Note: the PDK is modified. The flow below ran on ASAP7 with modified .lib files, in which the cells' delays, pin capacitances and power were randomly rescaled. The results are therefore not those of the original ASAP7. The other PDK files (.lef, .gds, wire RC) are unchanged.

### src/rtl/alu_issue_ctrl_pkg.sv
// Shared constants for the execute-stage ALU issue controller: opcode and
// ALU-operation encodings plus the FSM state type.
package alu_issue_ctrl_pkg;

    localparam logic [7:0] OPCODE_ADD      = 8'h01;
    localparam logic [7:0] OPCODE_SUB      = 8'h02;
    localparam logic [7:0] OPCODE_MUL      = 8'h03;
    localparam logic [7:0] OPCODE_LDB      = 8'h04;
    localparam logic [7:0] OPCODE_LDW      = 8'h05;
    localparam logic [7:0] OPCODE_STB      = 8'h06;
    localparam logic [7:0] OPCODE_STW      = 8'h07;
    localparam logic [7:0] OPCODE_MOV      = 8'h08;
    localparam logic [7:0] OPCODE_BEQ      = 8'h09;
    localparam logic [7:0] OPCODE_JUMP     = 8'h0A;
    localparam logic [7:0] OPCODE_TLBWRITE = 8'h0B;
    localparam logic [7:0] OPCODE_IRET     = 8'h0C;

    localparam logic [7:0] ALUOP_NOP      = 8'h00;
    localparam logic [7:0] ALUOP_ADD      = 8'h11;
    localparam logic [7:0] ALUOP_SUB      = 8'h12;
    localparam logic [7:0] ALUOP_MUL      = 8'h13;
    localparam logic [7:0] ALUOP_LDB      = 8'h14;
    localparam logic [7:0] ALUOP_LDW      = 8'h15;
    localparam logic [7:0] ALUOP_STB      = 8'h16;
    localparam logic [7:0] ALUOP_STW      = 8'h17;
    localparam logic [7:0] ALUOP_MOV      = 8'h18;
    localparam logic [7:0] ALUOP_BEQ      = 8'h19;
    localparam logic [7:0] ALUOP_JUMP     = 8'h1A;
    localparam logic [7:0] ALUOP_TLBWRITE = 8'h1B;
    localparam logic [7:0] ALUOP_IRET     = 8'h1C;

    localparam int CNT_W = 4;

    typedef enum logic {
        ALUCTRL_ST_IDLE     = 1'b0,
        ALUCTRL_ST_MUL_BUSY = 1'b1
    } aluctrl_state_e;

endpackage

### src/rtl/alu_opdecode.sv
// Purely combinational opcode -> ALU operation table with a multiply flag
// and an unknown-opcode flag (unknown opcodes map to ALUOP_NOP).
module alu_opdecode
    import alu_issue_ctrl_pkg::*;
#(
    parameter int OPCODE_W = 8,
    parameter int ALUOP_W  = 8
) (
    input  logic [OPCODE_W-1:0] opcode_i,
    output logic [ALUOP_W-1:0]  aluop_o,
    output logic                is_mul_o,
    output logic                unknown_o
);

    // NOTE: every output gets a default before the case, so no path leaves a
    // signal unassigned and no latch is inferred.
    always_comb begin
        aluop_o   = ALUOP_W'(ALUOP_NOP);
        is_mul_o  = 1'b0;
        unknown_o = 1'b0;
        case (opcode_i)
            OPCODE_W'(OPCODE_ADD):      aluop_o = ALUOP_W'(ALUOP_ADD);
            OPCODE_W'(OPCODE_SUB):      aluop_o = ALUOP_W'(ALUOP_SUB);
            OPCODE_W'(OPCODE_MUL): begin
                aluop_o  = ALUOP_W'(ALUOP_MUL);
                is_mul_o = 1'b1;
            end
            OPCODE_W'(OPCODE_LDB):      aluop_o = ALUOP_W'(ALUOP_LDB);
            OPCODE_W'(OPCODE_LDW):      aluop_o = ALUOP_W'(ALUOP_LDW);
            OPCODE_W'(OPCODE_STB):      aluop_o = ALUOP_W'(ALUOP_STB);
            OPCODE_W'(OPCODE_STW):      aluop_o = ALUOP_W'(ALUOP_STW);
            OPCODE_W'(OPCODE_MOV):      aluop_o = ALUOP_W'(ALUOP_MOV);
            OPCODE_W'(OPCODE_BEQ):      aluop_o = ALUOP_W'(ALUOP_BEQ);
            OPCODE_W'(OPCODE_JUMP):     aluop_o = ALUOP_W'(ALUOP_JUMP);
            OPCODE_W'(OPCODE_TLBWRITE): aluop_o = ALUOP_W'(ALUOP_TLBWRITE);
            OPCODE_W'(OPCODE_IRET):     aluop_o = ALUOP_W'(ALUOP_IRET);
            default:                    unknown_o = 1'b1;
        endcase
    end

endmodule

### src/rtl/alu_issue_ctrl.sv
// Registered ALU issue controller: decodes opcodes, sequences multi-cycle
// multiplies, honours stall/flush. Optional illegal_out via ALUCTRL_ILLEGAL_TRAP_EN.
module alu_issue_ctrl
    import alu_issue_ctrl_pkg::*;
#(
    parameter int OPCODE_W = 8,
    parameter int ALUOP_W  = 8,
    parameter int MUL_LAT  = 4
) (
    input  logic                clk,
    input  logic                reset,
    input  logic                valid_in,
    input  logic [OPCODE_W-1:0] opcode,
    output logic                ready_out,
    input  logic                stall_in,
    input  logic                flush_in,
    output logic                valid_out,
    output logic [ALUOP_W-1:0]  aluop_out,
    output logic                busy_out
`ifdef ALUCTRL_ILLEGAL_TRAP_EN
    ,
    output logic                illegal_out
`endif
);

    aluctrl_state_e     state_q, state_d;
    logic [CNT_W-1:0]   cnt_q, cnt_d;
    logic               valid_q, valid_d;
    logic [ALUOP_W-1:0] aluop_q, aluop_d;
    logic               busy_q, busy_d;
    logic               illegal_q, illegal_d;

    logic [ALUOP_W-1:0] dec_aluop;
    logic               dec_is_mul;
    logic               dec_unknown;
    logic               accept;

    alu_opdecode #(
        .OPCODE_W (OPCODE_W),
        .ALUOP_W  (ALUOP_W)
    ) u_opdecode (
        .opcode_i  (opcode),
        .aluop_o   (dec_aluop),
        .is_mul_o  (dec_is_mul),
        .unknown_o (dec_unknown)
    );

    assign ready_out = (state_q == ALUCTRL_ST_IDLE) && !stall_in;
    assign accept    = valid_in && ready_out;

    always_comb begin
        state_d   = state_q;
        cnt_d     = cnt_q;
        valid_d   = valid_q;
        aluop_d   = aluop_q;
        busy_d    = busy_q;
        illegal_d = illegal_q;
        if (flush_in) begin
            // aluop_out deliberately keeps its last value across a flush
            state_d   = ALUCTRL_ST_IDLE;
            cnt_d     = '0;
            valid_d   = 1'b0;
            busy_d    = 1'b0;
            illegal_d = 1'b0;
        end else if (!stall_in) begin
            case (state_q)
                ALUCTRL_ST_IDLE: begin
                    valid_d   = 1'b0;
                    illegal_d = 1'b0;
                    if (accept) begin
                        if (dec_is_mul && (MUL_LAT > 1)) begin
                            state_d = ALUCTRL_ST_MUL_BUSY;
                            cnt_d   = CNT_W'(MUL_LAT - 1);
                            aluop_d = ALUOP_W'(ALUOP_MUL);
                            busy_d  = 1'b1;
                        end else begin
                            aluop_d   = dec_aluop;
                            valid_d   = 1'b1;
                            illegal_d = dec_unknown;
                        end
                    end
                end
                ALUCTRL_ST_MUL_BUSY: begin
                    cnt_d = cnt_q - CNT_W'(1);
                    if (cnt_q == CNT_W'(1)) begin
                        state_d = ALUCTRL_ST_IDLE;
                        valid_d = 1'b1;
                        busy_d  = 1'b0;
                    end
                end
                default: state_d = ALUCTRL_ST_IDLE;
            endcase
        end
    end

    // NOTE: state registers use non-blocking assignments so every flop samples
    // the pre-edge value of the others, independent of statement order.
    always_ff @(posedge clk) begin
        if (reset) begin
            state_q   <= ALUCTRL_ST_IDLE;
            cnt_q     <= '0;
            valid_q   <= 1'b0;
            aluop_q   <= ALUOP_W'(ALUOP_NOP);
            busy_q    <= 1'b0;
            illegal_q <= 1'b0;
        end else begin
            state_q   <= state_d;
            cnt_q     <= cnt_d;
            valid_q   <= valid_d;
            aluop_q   <= aluop_d;
            busy_q    <= busy_d;
            illegal_q <= illegal_d;
        end
    end

    assign valid_out = valid_q;
    assign aluop_out = aluop_q;
    assign busy_out  = busy_q;

`ifdef ALUCTRL_ILLEGAL_TRAP_EN
    assign illegal_out = illegal_q;
`else
    logic unused_illegal;
    assign unused_illegal = illegal_q;
`endif

`ifndef SYNTHESIS
    always @(posedge clk) begin
        if (!reset && !flush_in && accept && dec_unknown)
            $warning("alu_issue_ctrl: unknown opcode 0x%0h retired as NOP", opcode);
    end
`endif

endmodule

### config.mk
export PLATFORM = asap7
export DESIGN_NAME = alu_issue_ctrl
export DESIGN_NICKNAME = d
export VERILOG_FILES = /design/src/rtl/alu_issue_ctrl_pkg.sv /design/src/rtl/alu_opdecode.sv /design/src/rtl/alu_issue_ctrl.sv
export SDC_FILE = /design/constraint.sdc
export NUM_CORES = 1
export LEC_CHECK = 0
export BUFFER_PORTS_ARGS = -buffer_cell BUFx2_ASAP7_75t_R
export CAP_MARGIN = 20
export CORE_ASPECT_RATIO = 1.1
export CORE_UTILIZATION = 40
export CORNER = TC
export CTS_CLUSTER_SIZE = 16
export DETAILED_ROUTE_END_ITERATION = 8
export HOLD_SLACK_MARGIN = 15.0
export PLACE_DENSITY = 0.69
export REMOVE_ABC_BUFFERS = 1
export SYNTH_ARGS = -nofsm -noshare
export SYNTH_HDL_FRONTEND = slang
export SYNTH_SLANG_ARGS = --single-unit
export TC_NLDM_LIB_FILES = /design/modified/asap7sc7p5t_AO_RVT_TT_nldm_211120.lib /design/modified/asap7sc7p5t_INVBUF_RVT_TT_nldm_220122.lib /design/modified/asap7sc7p5t_OA_RVT_TT_nldm_211120.lib /design/modified/asap7sc7p5t_SIMPLE_RVT_TT_nldm_211120.lib /design/modified/asap7sc7p5t_SEQ_RVT_TT_nldm_220123.lib
### constraint.sdc
# times in ps, capacitances in fF
create_clock -name clk -period 157 [get_ports clk]
set_input_delay 23.55 -clock clk [delete_from_list [all_inputs] [get_ports clk]]
set_output_delay 23.55 -clock clk [all_outputs]
set_load 0.5 [all_outputs]
### asap7_excerpts/config.mk
# Some lines of asap7/config.mk
# A value set with ?= is a default, which the design's own settings replace.
export DONT_USE_CELLS          = *x1p*_ASAP7* *xp*_ASAP7*
export DONT_USE_CELLS          += SDF* ICG*
export MIN_ROUTING_LAYER       ?= M2
export MIN_CLK_ROUTING_LAYER   ?= M4
export MAX_ROUTING_LAYER       ?= M7
### asap7_excerpts/tech.lef
# Some lines of asap7/lef/asap7_tech_1x_201209.lef
LAYER M1
  TYPE ROUTING ;
  DIRECTION VERTICAL ;
  PITCH 0.036 ;
  WIDTH 0.018 ;
END M1
LAYER M2
  TYPE ROUTING ;
  DIRECTION HORIZONTAL ;
  WIDTH 0.018 ;
  PITCH 0.045 0.036 ;
END M2
LAYER M3
  TYPE ROUTING ;
  DIRECTION VERTICAL ;
  PITCH 0.036 ;
  WIDTH 0.018 ;
END M3
LAYER M4
  TYPE ROUTING ;
  DIRECTION HORIZONTAL ;
  PITCH 0.048 ;
  WIDTH 0.024 ;
END M4
LAYER M5
  TYPE ROUTING ;
  DIRECTION VERTICAL ;
  PITCH 0.048 ;
  WIDTH 0.024 ;
END M5
LAYER M6
  TYPE ROUTING ;
  DIRECTION HORIZONTAL ;
  PITCH 0.064 ;
  WIDTH 0.032 ;
END M6
LAYER M7
  TYPE ROUTING ;
  DIRECTION VERTICAL ;
  PITCH 0.064 ;
  WIDTH 0.032 ;
  TYPE ROUTING ;
  DIRECTION VERTICAL ;
END M7
# Some lines of asap7/lef/asap7sc7p5t_28_R_1x_220121a.lef
SITE asap7sc7p5t
  CLASS CORE ;
  SIZE 0.054 BY 0.270 ;
END asap7sc7p5t
### asap7_excerpts/setRC.tcl
# Some lines of asap7/setRC.tcl
# kohm/um and fF/um, for estimates until the routed wires are extracted.
set_layer_rc -layer M2 -resistance 4.62311E-02 -capacitance 1.84542E-01
set_layer_rc -layer M3 -resistance 3.63251E-02 -capacitance 1.53955E-01
set_layer_rc -layer M4 -resistance 2.03083E-02 -capacitance 1.89434E-01
set_layer_rc -layer M5 -resistance 1.93005E-02 -capacitance 1.71593E-01
set_layer_rc -layer M6 -resistance 1.18619E-02 -capacitance 1.76146E-01
set_layer_rc -layer M7 -resistance 1.25311E-02 -capacitance 1.47030E-01
set_wire_rc -signal -resistance 3.23151E-02 -capacitance 1.73323E-01
set_wire_rc -clock -resistance 5.13971E-02 -capacitance 1.44549E-01
### asap7_excerpts/modified/cells.lib
/* Modified .lib (not the original ASAP7 values) */
/* Excerpt of the modified library that the flow read. It holds, for a selection of cell families,
   the type with the most total area after synthesis (run 1). It also covers part of the worst setup
   path after layout (run 1). Some of that path's arcs have their delay table, with only the index
   points near the path's slews and loads. The other tables are samples, cut to their first index
   points. Units and nominal conditions, the same in each file, are given once. Everything else is
   left out. */
/* /design/modified/asap7sc7p5t_AO_RVT_TT_nldm_211120.lib (modified) */
library (asap7sc7p5t_AO_RVT_TT_nldm_211120) {
  delay_model : table_lookup;
  capacitive_load_unit (1,ff);
  leakage_power_unit : "1pW";
  time_unit : "1ps";
  voltage_unit : "1V";
  input_threshold_pct_fall : 50;
  input_threshold_pct_rise : 50;
  nom_voltage : 0.7;
  output_threshold_pct_fall : 50;
  output_threshold_pct_rise : 50;
  slew_lower_threshold_pct_fall : 10;
  slew_lower_threshold_pct_rise : 10;
  slew_upper_threshold_pct_fall : 90;
  slew_upper_threshold_pct_rise : 90;
  lu_table_template (delay_template_7x7_x1) {
    variable_1 : input_net_transition;
    variable_2 : total_output_net_capacitance;
  }
  cell (AO21x1_ASAP7_75t_R) {
    area : 0.08748;
    leakage_power () {
      value : 74.0131;
    }
    pin (Y) {
      direction : output;
      function : "(A1 * A2) + (B)";
      timing () {
        related_pin : "A1";
        timing_sense : positive_unate;
        timing_type : combinational;
        cell_rise (delay_template_7x7_x1) {
          index_1 ("5, 10");
          index_2 ("0.72, 1.44");
          values ( \
            "9.92881, 11.8776", \
            "10.5886, 12.5364" \
          );
        }
      }
    }
    pin (A1) {
      direction : input;
      capacitance : 0.483742;
      rise_capacitance : 0.483742;
      fall_capacitance : 0.476307;
    }
    pin (A2) {
      direction : input;
      capacitance : 0.495917;
      rise_capacitance : 0.495917;
      fall_capacitance : 0.495561;
    }
    pin (B) {
      direction : input;
      capacitance : 0.496541;
      rise_capacitance : 0.491124;
      fall_capacitance : 0.496541;
    }
  }
}
/* /design/modified/asap7sc7p5t_INVBUF_RVT_TT_nldm_220122.lib (modified) */
library (asap7sc7p5t_INVBUF_RVT_TT_nldm_211120) {
  lu_table_template (delay_template_7x7_x1) {
    variable_1 : input_net_transition;
    variable_2 : total_output_net_capacitance;
  }
  power_lut_template (power_template_7x7_x1) {
    variable_1 : input_transition_time;
    variable_2 : total_output_net_capacitance;
  }
  cell (BUFx2_ASAP7_75t_R) {
    area : 0.0729;
    leakage_power () {
      value : 91.4054;
    }
    pin (Y) {
      direction : output;
      function : "A";
      timing () {
        related_pin : "A";
        timing_sense : positive_unate;
        timing_type : combinational;
        cell_rise (delay_template_7x7_x1) {
          index_1 ("5, 10");
          index_2 ("1.44, 2.88, 5.76");
          values ( \
            "10.2835, 12.2968, 15.9249", \
            "11.3629, 13.334, 17.0285" \
          );
        }
      }
    }
    pin (A) {
      direction : input;
      capacitance : 0.502222;
      rise_capacitance : 0.502222;
      fall_capacitance : 0.502176;
    }
  }
  cell (INVx1_ASAP7_75t_R) {
    area : 0.04374;
    leakage_power () {
      value : 54.2283;
    }
    pin (Y) {
      direction : output;
      function : "!A";
      internal_power () {
        related_pin : "A";
        rise_power (power_template_7x7_x1) {
          index_1 ("5, 10");
          index_2 ("0.72, 1.44, 2.88");
          values ( \
            "0.0972608, 0.0998056, 0.101525", \
            "0.0929896, 0.0953904, 0.0961256" \
          );
        }
      }
    }
    pin (A) {
      direction : input;
      capacitance : 0.613729;
      rise_capacitance : 0.613729;
      fall_capacitance : 0.613451;
    }
  }
  cell (INVx2_ASAP7_75t_R) {
    area : 0.05832;
    pin (Y) {
      direction : output;
      function : "!A";
      timing () {
        related_pin : "A";
        timing_sense : negative_unate;
        timing_type : combinational;
        cell_rise (delay_template_7x7_x1) {
          index_1 ("10, 20, 40");
          index_2 ("1.44, 2.88");
          values ( \
            "6.54069, 8.83805", \
            "8.74585, 11.7072", \
            "11.7464, 15.866" \
          );
        }
      }
    }
    pin (A) {
      direction : input;
      capacitance : 1.18088;
      rise_capacitance : 1.18088;
      fall_capacitance : 1.17969;
    }
  }
}
/* /design/modified/asap7sc7p5t_OA_RVT_TT_nldm_211120.lib (modified) */
library (asap7sc7p5t_OA_RVT_TT_nldm_211120) {
  lu_table_template (delay_template_7x7_x1) {
    variable_1 : input_net_transition;
    variable_2 : total_output_net_capacitance;
  }
  power_lut_template (power_template_7x7_x1) {
    variable_1 : input_transition_time;
    variable_2 : total_output_net_capacitance;
  }
  cell (OA211x2_ASAP7_75t_R) {
    area : 0.11664;
    leakage_power () {
      value : 190.135;
    }
    pin (Y) {
      direction : output;
      function : "(A1 * B * C) + (A2 * B * C)";
      timing () {
        related_pin : "A1";
        timing_sense : positive_unate;
        timing_type : combinational;
        cell_rise (delay_template_7x7_x1) {
          index_1 ("5, 10, 20");
          index_2 ("1.44, 2.88, 5.76");
          values ( \
            "13.2851, 15.3993, 18.9293", \
            "13.9966, 16.1136, 19.6393", \
            "15.5596, 17.6689, 21.1843" \
          );
        }
      }
      internal_power () {
        related_pin : "C";
        when : "(!A1 * A2 * B)";
        rise_power (power_template_7x7_x1) {
          index_1 ("5, 10");
          index_2 ("1.44, 2.88");
          values ( \
            "0.127716, 0.131911", \
            "0.126378, 0.130668" \
          );
        }
      }
    }
    pin (A1) {
      direction : input;
      capacitance : 0.527139;
      rise_capacitance : 0.521773;
      fall_capacitance : 0.527139;
    }
    pin (A2) {
      direction : input;
      capacitance : 0.558261;
      rise_capacitance : 0.557983;
      fall_capacitance : 0.558261;
    }
    pin (B) {
      direction : input;
      capacitance : 0.425317;
      rise_capacitance : 0.425317;
      fall_capacitance : 0.418553;
    }
    pin (C) {
      direction : input;
      capacitance : 0.43681;
      rise_capacitance : 0.43681;
      fall_capacitance : 0.427524;
    }
  }
}
/* /design/modified/asap7sc7p5t_SIMPLE_RVT_TT_nldm_211120.lib (modified) */
library (asap7sc7p5t_SIMPLE_RVT_TT_nldm_211120) {
  lu_table_template (delay_template_7x7_x1) {
    variable_1 : input_net_transition;
    variable_2 : total_output_net_capacitance;
  }
  cell (AND3x2_ASAP7_75t_R) {
    area : 0.10206;
    pin (Y) {
      direction : output;
      function : "(A * B * C)";
      timing () {
        related_pin : "C";
        timing_sense : positive_unate;
        timing_type : combinational;
        cell_rise (delay_template_7x7_x1) {
          index_1 ("5, 10");
          index_2 ("1.44, 2.88");
          values ( \
            "25.6255, 29.4148", \
            "26.5227, 30.3303" \
          );
        }
      }
    }
    pin (A) {
      direction : input;
      capacitance : 0.549126;
      rise_capacitance : 0.547924;
      fall_capacitance : 0.549126;
    }
    pin (B) {
      direction : input;
      capacitance : 0.512249;
      rise_capacitance : 0.512249;
      fall_capacitance : 0.501613;
    }
    pin (C) {
      direction : input;
      capacitance : 0.543226;
      rise_capacitance : 0.543226;
      fall_capacitance : 0.531835;
    }
  }
  cell (AND5x2_ASAP7_75t_R) {
    area : 0.2916;
    leakage_power () {
      value : 101.897;
    }
    pin (Y) {
      direction : output;
      function : "(A * B * C * D * E)";
      timing () {
        related_pin : "D";
        timing_sense : positive_unate;
        timing_type : combinational;
        cell_rise (delay_template_7x7_x1) {
          index_1 ("10, 20");
          index_2 ("5.76, 11.52, 23.04");
          values ( \
            "45.5459, 57.3588, 78.7424", \
            "47.5322, 59.3391, 80.7313" \
          );
        }
      }
    }
    pin (A) {
      direction : input;
      capacitance : 0.927596;
      rise_capacitance : 0.922151;
      fall_capacitance : 0.927596;
    }
    pin (B) {
      direction : input;
      capacitance : 0.882543;
      rise_capacitance : 0.882543;
      fall_capacitance : 0.850793;
    }
    pin (C) {
      direction : input;
      capacitance : 0.909371;
      rise_capacitance : 0.909371;
      fall_capacitance : 0.877009;
    }
    pin (D) {
      direction : input;
      capacitance : 0.881285;
      rise_capacitance : 0.881285;
      fall_capacitance : 0.843212;
    }
    pin (E) {
      direction : input;
      capacitance : 0.869489;
      rise_capacitance : 0.869489;
      fall_capacitance : 0.832906;
    }
  }
  cell (NAND2x1_ASAP7_75t_R) {
    area : 0.08748;
    leakage_power () {
      value : 60.2154;
    }
    pin (Y) {
      direction : output;
      function : "(!A) + (!B)";
      timing () {
        related_pin : "A";
        timing_sense : negative_unate;
        timing_type : combinational;
        cell_rise (delay_template_7x7_x1) {
          index_1 ("5, 10");
          index_2 ("0.72, 1.44");
          values ( \
            "6.95266, 8.93867", \
            "8.10197, 10.1532" \
          );
        }
      }
    }
    pin (A) {
      direction : input;
      capacitance : 0.940674;
      rise_capacitance : 0.940674;
      fall_capacitance : 0.906272;
    }
    pin (B) {
      direction : input;
      capacitance : 0.940814;
      rise_capacitance : 0.939401;
      fall_capacitance : 0.940814;
    }
  }
  cell (NOR2x1_ASAP7_75t_R) {
    area : 0.08748;
    leakage_power () {
      value : 74.6771;
    }
    pin (Y) {
      direction : output;
      function : "(!A * !B)";
      timing () {
        related_pin : "A";
        timing_sense : negative_unate;
        timing_type : combinational;
        cell_rise (delay_template_7x7_x1) {
          index_1 ("5, 10");
          index_2 ("0.72, 1.44, 2.88");
          values ( \
            "6.55228, 8.53302, 12.4351", \
            "7.6138, 9.61018, 13.5326" \
          );
        }
      }
    }
    pin (A) {
      direction : input;
      capacitance : 1.02139;
      rise_capacitance : 0.983018;
      fall_capacitance : 1.02139;
    }
    pin (B) {
      direction : input;
      capacitance : 1.03752;
      rise_capacitance : 1.03752;
      fall_capacitance : 1.035;
    }
  }
  cell (OR3x1_ASAP7_75t_R) {
    area : 0.08748;
    leakage_power () {
      value : 62.2355;
    }
    pin (Y) {
      direction : output;
      function : "(A) + (B) + (C)";
      timing () {
        related_pin : "C";
        timing_sense : positive_unate;
        timing_type : combinational;
        cell_rise (delay_template_7x7_x1) {
          index_1 ("10, 20, 40");
          index_2 ("0.72, 1.44");
          values ( \
            "8.48737, 10.1543", \
            "10.1512, 11.7947", \
            "12.5319, 14.1971" \
          );
        }
      }
    }
    pin (A) {
      direction : input;
      capacitance : 0.532358;
      rise_capacitance : 0.532358;
      fall_capacitance : 0.530471;
    }
    pin (B) {
      direction : input;
      capacitance : 0.497756;
      rise_capacitance : 0.487569;
      fall_capacitance : 0.497756;
    }
    pin (C) {
      direction : input;
      capacitance : 0.498013;
      rise_capacitance : 0.486876;
      fall_capacitance : 0.498013;
    }
  }
  cell (TIELOx1_ASAP7_75t_R) {
    area : 0.04374;
    leakage_power () {
      value : 1.60592;
    }
    pin (L) {
      direction : output;
      function : "0";
    }
  }
}
/* /design/modified/asap7sc7p5t_SEQ_RVT_TT_nldm_220123.lib (modified) */
library (asap7sc7p5t_SEQ_RVT_TT_nldm_220123) {
  lu_table_template (delay_template_7x7) {
    variable_1 : input_net_transition;
    variable_2 : total_output_net_capacitance;
  }
  power_lut_template (passive_power_template_7x1) {
    variable_1 : input_transition_time;
  }
  cell (DFFHQNx1_ASAP7_75t_R) {
    area : 0.2916;
    leakage_power () {
      value : 133.247;
    }
    pin (QN) {
      direction : output;
      function : "IQN";
      timing () {
        related_pin : "CLK";
        timing_sense : non_unate;
        timing_type : rising_edge;
        cell_fall (delay_template_7x7) {
          index_1 ("5, 10, 20, 40");
          index_2 ("1.44, 2.88, 5.76");
          values ( \
            "47.0851, 54.8188, 66.3752", \
            "48.7008, 56.4353, 67.9921", \
            "51.7446, 59.4775, 71.0372", \
            "56.9801, 64.7114, 76.273" \
          );
        }
      }
    }
    pin (CLK) {
      direction : input;
      capacitance : 0.403526;
      rise_capacitance : 0.403297;
      fall_capacitance : 0.403526;
      internal_power () {
        when : "(!D * !QN)";
        fall_power (passive_power_template_7x1) {
          index_1 ("5, 10");
          values ( \
            "0.309872, 0.308019" \
          );
        }
      }
    }
    pin (D) {
      direction : input;
      capacitance : 0.474999;
      rise_capacitance : 0.474999;
      fall_capacitance : 0.47235;
    }
    ff (IQN,IQNN) {
      clocked_on : "CLK";
      next_state : "!D";
    }
  }
}
(results with the modified .lib)
**The excerpt's cells in the synthesized netlist (run 1)**

Instances and area:

| library cell | count | area (um2) |
|---|---|---|
| DFFHQNx1 | 12 | 3.499 |
| OA211x2 | 7 | 0.816 |
| INVx1 | 18 | 0.787 |
| NAND2x1 | 8 | 0.700 |
| AO21x1 | 6 | 0.525 |
| NOR2x1 | 6 | 0.525 |
| OR3x1 | 6 | 0.525 |
| AND5x2 | 1 | 0.292 |
| BUFx2 | 4 | 0.292 |
| AND3x2 | 1 | 0.102 |
| INVx2 | 1 | 0.058 |
| TIELOx1 | 1 | 0.044 |
| types not in the excerpt (7) | 20 | 2.158 |
| total | 91 | 10.323 |

**Worst setup path after layout (run 1), arc by arc**

Loads are pin plus wire capacitance. Wire resistance can move a delay away from a plain table lookup.

- Path kind: register to register
- Launch clock arrival: 23.0 ps

Arc by arc:

| library cell | arc | edge in and out | input wire delay (ps) | slew at the input (ps) | load (fF) | cell delay (ps) | arrival at the output (ps) |
|---|---|---|---|---|---|---|---|
| DFFHQNx1 | CLK to QN | rise to fall | 0.0 | 13.0 | 2.00 | 52.6 | 75.6 |
| INVx2 | A to Y | fall to rise | 0.2 | 27.5 | 1.61 | 10.2 | 86.0 |
| AND5x2 | D to Y | rise to rise | 0.1 | 11.4 | 2.77 | 39.6 | 125.7 |
| OR3x1 | C to Y | rise to rise | 0.2 | 20.0 | 0.61 | 9.9 | 135.8 |
| AND3x2 | C to Y | rise to rise | 0.0 | 4.8 | 0.55 | 23.3 | 159.1 |

- Arrival time: 159.1 ps
- Data required time: 169.5 ps
- Setup slack: 10.4 ps

(results with the modified .lib)
==> results.cfg, run 1 <==
[run_status]
status = complete, no violations

[clock_tree]
cts_buffers = 3
cts-root-buf = BUFx2
postCtsSetupBuffers = 0
clk_pin_slew_ps = 13
cts_resized = 0
clk_path_buf_depth = 2
cts_hold_buf = 2
cts_max_level = 1
clkSinkCount = 12
cts_tree = built
clk_latency_ps = 23

[timing]
max_slew_margin = 0.8912
final-hold-violation-count = 0
slew_viol_final = 0
finClkSkew_ps = 1.228
tightest_slew_ps = 34.81
post-route-period-util = 0.9338
worst_slack_ps = 10.39
min_period_ps = 146.6
rsz0062_at_grt = false
setup_viol = 0
fmax_mhz = 6821
tns_ps = 0

[worst_setup_path]
start_kind = flip-flop
r2r-start = cnt_q[0]
critPathMaxFanout = 3
critPathKind = flip-flop to flip-flop
setup.worst_path.start = cnt_q[0]
required_ps = 170
cp-end-kind = flip-flop
cp_data_arrival_time_ps = 159

[routing]
via_per_inst = 5.382
drc = 0
wl_per_cell_um = 1.210
drt-initial-drc-count = 20
wl_um = 190
antenna_left = 0
vias = 845
drtPass1Iterations = 2

[cells_and_area]
finalCoreUtilization = 0.5506
finalInstanceArea_um2 = 13.57
drive_gt1_frac = 0.4118
num-fill-cells = 144
final_cells = 157
nets = 133
num_antenna_cells = 0
area_growth_pct = 31.49

[floorplan]
design.die.area_um2 = 50.14
rows = 19
core_um2 = 24.65
dieHeight_um = 7.327
ioPinCount = 24
initial_core_util = 0.4187
dieWidth_um = 6.843

[synthesis]
synth_top_area_cell = DFFHQNx1
synth_most_common_cell = INVx1
synthCells = 91
ys_types = 19
synth-seq-cells = 12
yosysTopAreaCellShare = 0.3390
yosys-top-cells-area = DFFHQNx1 34%, OA211x2 7.9%, OA21x2 7.9%
seq_area_frac_synth = 0.3390
ys_async_sr_fraction = 0
synth_ff_type = DFFHQNx1
yosys-top-cells-count = 18 x INVx1, 12 x DFFHQNx1, 8 x NAND2x1, 8 x OA21x2, 7 x OA211x2
yosysWarnings = 1
syn_area_per_cell_um2 = 0.1134
syn_area_um2 = 10.32

[place]
gp_congestion = 0.4728
dp_cells = 151
io_buffers = 20
dp_slack_ps = 6.898
dpl_cell_area_um2 = 13.03
dp_hpwl_um = 153.2

[global_routing]
grt_max_degree = 12
grt_pass1_wl_um = 324
grt_usage = 0.04868
gr-total-overflow = 0
grt_pass1_vias = 856

[power_and_ir_drop]
p_per_area_mw_per_mm2 = 8904
ir_drop_mv = 3.813
p_leak_nw = 9.171

[min_path]
hp-class = primary input to flip-flop
min-delay-start = opcode[0]

[flow_run]
drv_cap = 0
worst max-delay path, cell delays in order, from the launching register on:
cell      delay, ps
DFFHQNx1         53
INVx2            10
AND5x2           40
OR3x1            10
AND3x2           23
path summary, 6_finish.rpt:
path	endpoint	slack (ps)	cells past startpoint
max reg2reg	valid_out	10	4
max	valid_out	10	4
min	aluop_out[0]	18	4
min reg2reg	aluop_out[1]	47	1
area by class of cell:
cell class	instances	area [µm²]	area share
tap	38	1.108	0.08163
multi-input combinational	54	5.555	0.4092
tie	3	0.1312	0.009667
timing repair buffer	26	1.954	0.1439
clock buffer	4	0.3937	0.02900
sequential	12	3.499	0.2578
inverter	20	0.9331	0.06874
kinds of logic after synthesis:
| kind of cell | after synthesis | share of synthesized area |
|---|---|---|
| compound gates | 23 | 0.2373 |
| buf+inv | 24 | 0.1186 |
| simple gates | 31 | 0.3008 |
| flops | 12 | 0.3390 |
| other cells | 1 | 0.004237 |
flip-flops by register name, indices dropped and copies added, names as in the netlist:
| name | flops |
|---|---|
| cnt_q | 4 |
| state_q | 1 |
| valid_out | 1 |
| aluop_out | 5 |
| busy_out | 1 |
stage by stage:
stage	power [mW]	hold WS, ps
global placement	0.07235	31.76
global route	0.1260	17.34
floorplan	0.06320	16.65
finish	0.1209	17.63
CTS	0.1216	17.21
detailed placement	0.07252	31.50
per-layer routing:
metal  GRT usage  vias to the layer above  wire [µm]
M7             0                        -          0
M6             0                        0          0
M5       0.02197                        0         12
M4       0.02174                       16         13
M3       0.09389                       40         86
M2        0.1012                      427         78
M1             -                      362          -
report_power, final:
group          leakage, nW  internal [mW]  switching (mW)
logic                 7.34        0.00824          0.0126
registers             1.53         0.0504        0.000530
clock network        0.297         0.0213          0.0277
total                 9.17         0.0800          0.0409
cells in the final DEF (no fill, tap or decap):
cell type	Yosys	final
AND3x2	1	1
AND4x1	2	2
AND5x2	1	1
AO21x1	6	6
AOI211x1	1	1
AOI21x1	1	1
BUFx2	4	25
BUFx3	0	4
BUFx8	0	1
DFFHQNx1	12	12
INVx1	18	18
INVx2	1	1
INVx4	1	1
NAND2x1	8	8
NOR2x1	6	6
OA211x2	7	7
OA21x2	8	8
OR3x1	6	6
OR4x1	4	4
OR5x1	3	3
TIELOx1	1	3
Power figures use the tool's default switching activity.
==> run 2, diff against run 1 <==
PLACE_DENSITY = unset   (was 0.69)
PLACE_DENSITY_LB_ADDON = 0.3   (was unset)
SETUP_SLACK_MARGIN = 20.0   (was unset)
(results with the modified .lib)
==> run 2 against run 1 <==
Against the previous run:
- clock power about the same
- die area unchanged
- clock skew about the same
- maximum frequency up 8.5%
- critical path depth unchanged
- worst hold slack worse by 0.12 ps
- highest routed layer unchanged
==> results.cfg, run 2 (synthesis gave the netlist of run 1 again) <==
[run_status]
status = complete, no violations

[routing]
wl_um = 201
via_per_inst = 5.329
wl_per_cell_um = 1.226
m4_length_um = 16
drc = 0
m2Wirelength_um = 77
drtPass1Iterations = 2
wl_m3_um = 94
drt-initial-drc-count = 42
vias = 874
antenna_left = 0

[timing]
final-hold-violation-count = 0
setup_viol = 0
worst_hold_slack_ps = 17.51
rsz0062_at_grt = true
post-route-period-util = 0.8608
max_slew_margin = 0.9001
slew_viol_final = 0
min_period_ps = 135.1
finClkSkew_ps = 1.208
tightest_slew_ps = 31.97
fmax_mhz = 7400

[worst_setup_path]
critPathMaxFanout = 3
r2r-start = cnt_q[0]
required_ps = 171
cp_data_arrival_time_ps = 149
cp-end-kind = flip-flop
slowest_delay_ps = 52
path_cells = INVx2, AND5x2, OR3x1, AND3x2
setup.worst_path.start = cnt_q[0]
start_kind = flip-flop
cp_slowest_cell = DFFHQNx1
critPathKind = flip-flop to flip-flop

[global_routing]
grt_usage = 0.04943
grt_max_degree = 8
grt_pass1_vias = 867
gr-total-overflow = 0
grt_pass1_wl_um = 325

[min_path]
hp-class = primary input to flip-flop
min-delay-start = opcode[0]

[floorplan]
dieHeight_um = 7.327
dieWidth_um = 6.843
design.die.area_um2 = 50.14
ioPinCount = 24
core_um2 = 24.65
initial_core_util = 0.4187
rows = 19

[power_and_ir_drop]
total_power_uw = 121.7
ir_drop_mv = 3.888
p_leak_nw = 10.36
p_per_area_mw_per_mm2 = 8489

[cells_and_area]
mostFrequentLayoutCell = BUFx2
finalCoreUtilization = 0.5813
num_antenna_cells = 0
drive_gt1_frac = 0.4683
largest_reg_flops = 5
area_growth_pct = 38.84
nets = 140
finalInstanceArea_um2 = 14.33
final_cell_mix = 25 x BUFx2, 16 x INVx1, 12 x DFFHQNx1

[clock_tree]
clkSinkCount = 12
clk_latency_ps = 23
cts_tree = built
cts-root-buf = BUFx2
cts_max_level = 1
clk_pin_slew_ps = 13
cts_buffers = 3
clk_path_buf_depth = 2

[place]
gp_congestion = 0.5198
dp_hpwl_um = 158.9
dpl_cell_area_um2 = 12.95
io_buffers = 20

[flow_run]
drv_cap = 0
-- run 2: cell types whose count changed in the layout (fill, tap and decap cells not counted) --
cell / delta
BUFx3: +6
BUFx6f: +1
INVx1: -2
INVx2: +2
NAND2x1: -1
NAND2x2: +1
-- run 2: what timing repair did --
item                                   in CTS  in global routing
cloned                                      1                  0
pin swaps                                   2                  3
setup buffers                               2                  5
endpoints found under the hold margin       3                  0
setup endpoints to repair                   3                  4
resized for setup                           0                  4
hold buffers                                2                  0
-- run 2: worst max-delay path, delay by kind of cell (launching register included) --
family | cells | cell delay, ps
flops | 1 | 52
buf+inv | 1 | 12
simple gates | 3 | 62
-- run 2: metrics by stage --
stage	setup TNS (ps)	setup WS [ps]	instances
2_1_floorplan	-11.56	-8.461	89
6_report	0	21.86	164
3_5_place_dp	0	4.844	150
3_3_place_gp	0	6.971	150
5_1_grt	0	17.01	164
4_1_cts	0	17.09	159
-- run 2: area by class of cell --
cell class | instances | area (µm²)
Tap cell | 38 | 1.108
Inverter | 20 | 0.9623
Sequential cell | 12 | 3.499
Clock buffer | 4 | 0.3937
Multi-Input combinational cell | 54 | 5.613
Fill cell | 147 | 10.32
Timing Repair Buffer | 33 | 2.624
Tie cell | 3 | 0.1312
-- run 2: power breakdown --
part / switching [mW] / leakage, nW / total [mW] / internal (mW)
registers: 0.000521 / 1.53 / 0.0509 / 0.0504
clock network: 0.0279 / 0.297 / 0.0493 / 0.0213
logic: 0.0129 / 8.53 / 0.0215 / 0.00856
total: 0.0414 / 10.4 / 0.122 / 0.0803
-- run 2: worst paths after layout --
path | endpoint | slack (ps) | depth (start not counted)
hold reg to reg | aluop_out[1] | 46 | 1
setup reg to reg | valid_out | 22 | 4
setup / recovery | valid_out | 22 | 4
hold / removal | aluop_out[0] | 18 | 4
-- run 2: layer usage --
metal  track usage  part of all wire
M2         0.09855              0.38
M3          0.1005              0.47
M4         0.02335             0.080
M5         0.01933             0.060
M6               0                 0
M7               0                 0
